**config.mk**
```make
export PLATFORM = ihp-sg13g2
export DESIGN_NAME = pipelined_adder
export DESIGN_NICKNAME = d
export VERILOG_FILES = /design/src/rtl/adder_pkg.sv /design/src/rtl/adder_chunk.sv /design/src/rtl/pipelined_adder.sv
export SDC_FILE = /design/constraint.sdc
export NUM_CORES = 1
export LEC_CHECK = 0
export BUFFER_PORTS_ARGS = -buffer_cell sg13g2_buf_2
export CAP_MARGIN = 40
export CORE_MARGIN = 18
export CORE_UTILIZATION = 55
export CTS_CLUSTER_SIZE = 6
export DETAILED_ROUTE_END_ITERATION = 10
export GPL_TIMING_DRIVEN = 0
export PLACE_DENSITY = 0.81
export SETUP_SLACK_MARGIN = 0.1
export SKIP_CTS_REPAIR_TIMING = 1
export SYNTH_ARGS = -nofsm -noshare
export SYNTH_HDL_FRONTEND = slang
export SYNTH_SLANG_ARGS = --single-unit
```
**constraint.sdc**
```tcl
create_clock -name clk -period 1.1 [get_ports clk]
set_input_delay 0.11 -clock clk [delete_from_list [all_inputs] [get_ports clk]]
set_output_delay 0.11 -clock clk [all_outputs]
set_load 0.01 [all_outputs]
```
**src/rtl/adder_pkg.sv**
```systemverilog
// rtl/adder_pkg.sv - shared constants and elaboration helpers for pipelined_adder
//   OP_ADD / OP_SUB : op input encoding
//   chunk_width()   : bits handled per pipeline stage
//   params_ok()     : legality of a WIDTH/STAGES pair
package adder_pkg;

  localparam logic OP_ADD = 1'b0;
  localparam logic OP_SUB = 1'b1;

  function automatic int chunk_width(input int width, input int stages);
    return (stages > 0) ? width / stages : width;
  endfunction

  function automatic bit params_ok(input int width, input int stages);
    return (width >= 2) && (stages >= 1) && ((width % stages) == 0);
  endfunction

endpackage

```
**src/rtl/adder_chunk.sv**
```systemverilog
// rtl/adder_chunk.sv - combinational CW-bit ripple-carry adder slice
//   a, b : CW-bit operands (b arrives pre-inverted for subtract)
//   cin  : carry into bit 0
//   s    : CW-bit sum
//   co   : carry out of the top bit
module adder_chunk #(
  parameter int CW = 4
) (
  input  logic [CW-1:0] a,
  input  logic [CW-1:0] b,
  input  logic          cin,
  output logic [CW-1:0] s,
  output logic          co
);

  // Carry is a loop-local variable so the ripple is one acyclic block.
  always_comb begin
    logic c;
    s = '0;
    c = cin;
    for (int i = 0; i < CW; i++) begin
      s[i] = a[i] ^ b[i] ^ c;
      c    = (a[i] & b[i]) | (c & (a[i] ^ b[i]));
    end
    co = c;
  end

endmodule

```
**src/rtl/pipelined_adder.sv**
```systemverilog
// rtl/pipelined_adder.sv - STAGES-deep pipelined add/subtract with valid/ready flow control
//   clk, rst           : clock, synchronous active-high reset
//   in_valid, in_ready : input handshake; in_ready is combinational from out_ready
//   a, b, cin, op      : operands, carry/borrow in, 0 = add / 1 = subtract
//   out_valid, out_ready : output handshake
//   sum, cout, sat     : registered result, raw carry out, saturation flag
//   Optional feature: define ADDER_SAT_EN for unsigned saturation; otherwise sat = 0.
module pipelined_adder
  import adder_pkg::*;
#(
  parameter int WIDTH  = 8,
  parameter int STAGES = 2
) (
  input  logic             clk,
  input  logic             rst,
  input  logic             in_valid,
  output logic             in_ready,
  input  logic [WIDTH-1:0] a,
  input  logic [WIDTH-1:0] b,
  input  logic             cin,
  input  logic             op,
  output logic             out_valid,
  input  logic             out_ready,
  output logic [WIDTH-1:0] sum,
  output logic             cout,
  output logic             sat
);

  localparam int CW = chunk_width(WIDTH, STAGES);

  if (!params_ok(WIDTH, STAGES)) begin : g_bad_params
    $fatal(1, "pipelined_adder: WIDTH must be >= 2 and divisible by STAGES >= 1");
  end

  // Subtract is a + ~b + ~cin; the inversion is applied once at the input so
  // the stored upper b bits are already in adder form.
  logic [WIDTH-1:0] b_eff;
  logic             cin_eff;

  assign b_eff   = (op == OP_ADD) ? b : ~b;
  assign cin_eff = (op == OP_SUB) ? ~cin : cin;

  for (genvar k = 0; k < STAGES; k++) begin : g_stage
    logic                v_q;
    logic                v_d;
    logic                load;
    logic [CW-1:0]       ca;
    logic [CW-1:0]       cb;
    logic [CW-1:0]       cs;
    logic                ci;
    logic                co;
    logic                c_q;
    logic [(k+1)*CW-1:0] s_raw;
    logic [(k+1)*CW-1:0] s_d;
    logic [(k+1)*CW-1:0] s_q;
`ifdef ADDER_SAT_EN
    logic                op_d;
`endif

    // A stage may load if it is empty or if the stage after it is loading,
    // which lets bubbles collapse under back-pressure.
    if (k == STAGES-1) begin : g_load
      assign load = !v_q || out_ready;
    end else begin : g_load
      assign load = !v_q || g_stage[k+1].load;
    end

    if (k == 0) begin : g_src
      assign v_d   = in_valid;
      assign ca    = a[CW-1:0];
      assign cb    = b_eff[CW-1:0];
      assign ci    = cin_eff;
      assign s_raw = cs;
`ifdef ADDER_SAT_EN
      assign op_d  = op;
`endif
    end else begin : g_src
      assign v_d   = g_stage[k-1].v_q;
      assign ca    = g_stage[k-1].g_ops.ha_q[CW-1:0];
      assign cb    = g_stage[k-1].g_ops.hb_q[CW-1:0];
      assign ci    = g_stage[k-1].c_q;
      assign s_raw = {cs, g_stage[k-1].s_q};
`ifdef ADDER_SAT_EN
      assign op_d  = g_stage[k-1].g_ops.op_q;
`endif
    end

    adder_chunk #(.CW(CW)) u_chunk (
      .a   (ca),
      .b   (cb),
      .cin (ci),
      .s   (cs),
      .co  (co)
    );

    // Operand bits not yet summed, right-aligned so the next stage always
    // consumes the low CW bits. The last stage has nothing left to carry.
    if (k < STAGES-1) begin : g_ops
      logic [WIDTH-(k+1)*CW-1:0] ha_d;
      logic [WIDTH-(k+1)*CW-1:0] hb_d;
      logic [WIDTH-(k+1)*CW-1:0] ha_q;
      logic [WIDTH-(k+1)*CW-1:0] hb_q;
`ifdef ADDER_SAT_EN
      logic                      op_q;
`endif

      if (k == 0) begin : g_in
        assign ha_d = a[WIDTH-1:CW];
        assign hb_d = b_eff[WIDTH-1:CW];
      end else begin : g_in
        assign ha_d = g_stage[k-1].g_ops.ha_q[WIDTH-k*CW-1:CW];
        assign hb_d = g_stage[k-1].g_ops.hb_q[WIDTH-k*CW-1:CW];
      end

      always_ff @(posedge clk) begin
        if (rst) begin
          ha_q <= '0;
          hb_q <= '0;
`ifdef ADDER_SAT_EN
          op_q <= 1'b0;
`endif
        end else if (load) begin
          ha_q <= ha_d;
          hb_q <= hb_d;
`ifdef ADDER_SAT_EN
          op_q <= op_d;
`endif
        end
      end
    end

    if (k == STAGES-1) begin : g_out
`ifdef ADDER_SAT_EN
      logic sat_d;
      logic sat_q;

      // Add overflows on carry; subtract underflows when no carry (borrow).
      assign sat_d = (op_d == OP_ADD) ? co : ~co;
      assign s_d   = !sat_d ? s_raw : ((op_d == OP_ADD) ? '1 : '0);

      always_ff @(posedge clk) begin
        if (rst) begin
          sat_q <= 1'b0;
        end else if (load) begin
          sat_q <= sat_d;
        end
      end
`else
      assign s_d = s_raw;
`endif
    end else begin : g_out
      assign s_d = s_raw;
    end

    always_ff @(posedge clk) begin
      if (rst) begin
        v_q <= 1'b0;
        s_q <= '0;
        c_q <= 1'b0;
      end else if (load) begin
        v_q <= v_d;
        s_q <= s_d;
        c_q <= co;
      end
    end
  end

  assign in_ready  = g_stage[0].load;
  assign out_valid = g_stage[STAGES-1].v_q;
  assign sum       = g_stage[STAGES-1].s_q;
  assign cout      = g_stage[STAGES-1].c_q;
`ifdef ADDER_SAT_EN
  assign sat       = g_stage[STAGES-1].g_out.sat_q;
`else
  assign sat       = 1'b0;
`endif

endmodule

```
==> summary.txt <==
Floorplan
  – Die Area: 0.0111 mm²
  – Die Span Y: 105 µm
  – Taps Inserted: 0
  – Initial Util: 56.3%
  – Core box area: 0.00467 mm²
  – # rows: 18
  – Top Ports: 34
  – Die W: 105 µm

Routing
  – Drt drc: 0
  – Initial DRC count: 76
  – Metal4 wire len: 138 µm
  – WL final: 4940 µm
  – Top routing layer used: Metal4
  – DR WL Metal3: 2020 µm
  – Via count: 1,333
  – Remaining antenna violation count: 0
  – Pre-Repair DR Iteration Count: 4
  – Routed Metal2 length: 2780 µm
  – DR vias/cell: 5.35
  – Drt wl/cell: 19.8 µm

Worst hold path
  – HP Class: in -> reg

Timing
  – RSZ-0062 raised after global routing: true
  – Worst slew pin tran: 0.198 ns
  – Hold WS: 0.0789 ns
  – Final Hold Viols: 0
  – Final clock skew: 0.00372 ns
  – Final WS setup: 0.0989 ns
  – Peak Freq: 999 MHz
  – Final setup fails: 0
  – Slew headroom: 92.1%
  – Final count of pins violating max slew: 0
  – Min Tclk post-route: 1.00 ns
  – Max-fanout violation count: 0
  – Crit share post-route: 91.0%

Critical path
  – Arr. time, crit path: 1.08 ns
  – CP startpoint kind: register
  – Critical-path maximum fanout: 4
  – Critical setup path kind: reg -> reg
  – Worst setup EP type: register
  – Worst Path Required: 1.18 ns

Flow run
  – Max cap viols: 0

Placement
  – Detailed Place HPWL: 3800 µm
  – Placer congestion estimate: 0.509
  – I/O Buffers: 31
  – Pre-CTS setup slack: -0.0442 ns
  – DP Cell Count: 235

Power
  – Maximum VDD drop: 0.00460 V
  – Leakage: 0.0986 µW
  – Pwr Density: 562 mW/mm²
  – Pwr Total: 1870 µW

GRT
  – Vias in the first global route: 1,269
  – GRT Util Overall: 6.29%
  – Antenna violations before repair: 0
  – First-pass GRT wire length: 7630 µm
  – Global route overflow: 0
  – Largest net degree at the start of global routing: 9

Finish
  – Area growth from synthesis to layout: 26.7%
  – Fillers: 244
  – Inserted Diodes: 0
  – Post-Route Utilization: 71.4%
  – Share of cells above drive strength 1: 23.7%
  – NumNets Final: 273
  – Final instance count without filler cells: 249

Yosys
  – Mapped cell area: 0.00263 mm²
  – FF+latch count, synth: 24
  – Yosys warning count: 1
  – Syn Area/Cell: 15.1 µm²
  – Sequential-to-total area share from yosys stat: 44.7%
  – Synthesized instance count: 174
  – Post-synth cell types: 33

Clock network
  – CTS Sinks: 24
  – CTS tree: done
  – H-tree Lvls: 2
  – Cts bufs inserted: 5
  – Clock Pin Slew Worst Setup and Hold Paths: 0.07 ns
  – CTS Buffer Depth: 2
  – Clock root buffer: buf_2
  – Worst skew pair latency: 0.20 ns

Outcome
  – Outcome: finished, final reports clean
-- worst max-delay path, stage by stage, from the launching register on --
cell and delay, ns:
dfrbpq_2 0.22, o21ai_1 0.09, a21oi_2 0.09, a21oi_2 0.05
o21ai_1 0.19, buf_1 0.12, o21ai_1 0.05, a21oi_1 0.07
-- report_power, final --
part / internal (µW) / switching [µW]
registers: 1270 / 34.3
clock network: 91.0 / 173
logic: 148 / 154
-- layout by cell type (no fill, tap or decap), types with 2 or more instances in the layout --
cell / netlist / final
dfrbpq_1: 24 / 18
nor3_2: 1 / 3
a21oi_1: 20 / 19
nor2_1: 16 / 16
a22oi_1: 5 / 5
xor2_1: 8 / 8
inv_1: 8 / 8
nand2_1: 25 / 24
nor3_1: 8 / 6
tiehi: 1 / 24
dfrbpq_2: 0 / 6
buf_1: 5 / 18
nor2b_1: 3 / 3
o21ai_1: 13 / 13
buf_2: 1 / 37
buf_8: 1 / 4
xnor2_1: 13 / 13
nand2b_1: 4 / 3
a221oi_1: 3 / 3
a21oi_2: 1 / 2
-- worst paths after layout --
path | startpoint | endpoint | slack, ns | cells past startpoint
hold reg to reg | g_stage[0].s_q[1]$_SDFFE_PP0P_ | g_stage[0].s_q[1]$_SDFFE_PP0P_ | 0.30 | 2
setup reg to reg | g_stage[0].g_ops.ha_q[0]$_SDFFE_PP0P_ | cout$_SDFFE_PP0P_ | 0.1 | 7
setup / recovery | g_stage[0].g_ops.ha_q[0]$_SDFFE_PP0P_ | cout$_SDFFE_PP0P_ | 0.1 | 7
hold / removal | a[6] | g_stage[0].g_ops.ha_q[2]$_SDFFE_PP0P_ | 0.08 | 3
-- cells in the mapped netlist (all sizes together) --
| cell type | n | area, µm² |
|---|---|---|
| nand2 | 25 | 181 |
| o21ai | 13 | 118 |
| inv | 9 | 50.8 |
| xor2 | 8 | 116 |
| or3 | 1 | 12.7 |
| a21o | 1 | 12.7 |
| dfrbpq | 24 | 1180 |
| and3 | 1 | 12.7 |
| tielo | 1 | 7.26 |
| nor3 | 9 | 88.9 |
| tiehi | 1 | 7.26 |
| nor2 | 17 | 127 |
| and2 | 1 | 9.07 |
| and4 | 1 | 14.5 |
| a21oi | 21 | 196 |
| buf | 8 | 83.5 |
| nand3 | 1 | 9.07 |
| a22oi | 5 | 54.2 |
| nor4 | 1 | 21.8 |
| or2 | 1 | 9.07 |
| nand2b | 4 | 36.3 |
| nor2b | 4 | 39.9 |
| xnor2 | 13 | 189 |
| a221oi | 3 | 43.5 |
| or4 | 1 | 14.5 |
-- metrics by stage --
step | cell area [µm²] | TNS [ns]
after detailed placement | 3130 | -0.0654
final | 3330 | 0
after global placement | 3080 | 0
after floorplan | 2800 | 0
after global routing | 3330 | 0
after CTS | 3180 | -0.0541
-- flip-flops by register name (all words and copies together) (netlist names) --
name                flops
cout                    1
sum                     8
g_stage.g_ops.ha_q      4
g_stage.g_ops.hb_q      4
g_stage.c_q             1
g_stage.s_q             4
g_stage.v_q             1
out_valid               1
-- area by class of cell --
cell class / count / area [µm²] / area share, %
repair buffers: 47 / 430 / 12.9
tie cells: 25 / 181 / 5.44
inverters: 9 / 54.4 / 1.63
clock buffers: 5 / 45.4 / 1.36
multi-input cells: 131 / 1340 / 40.1
flip-flops and latches: 24 / 1190 / 35.6
plain buffers: 8 / 99.8 / 2.99
-- kinds of logic (layout without fill, tap and decap cells) --
kind of cell	Yosys count	count (layout)	synth area share [%]
flip-flops	24	24	44.7
other	2	25	0.552
AO/OA/AOI/OAI	43	43	16.1
buffers and inverters	17	69	5.10
XOR/XNOR	21	21	11.6
AND/OR/NAND/NOR	67	67	21.9
-- metal layers --
layer   GRT usage, %  vias up
Metal5             0        -
Metal4             0        0
Metal3          9.51       28
Metal2          16.6      575
Metal1             -      730
Note: power is estimated with default switching activity, not from simulation.
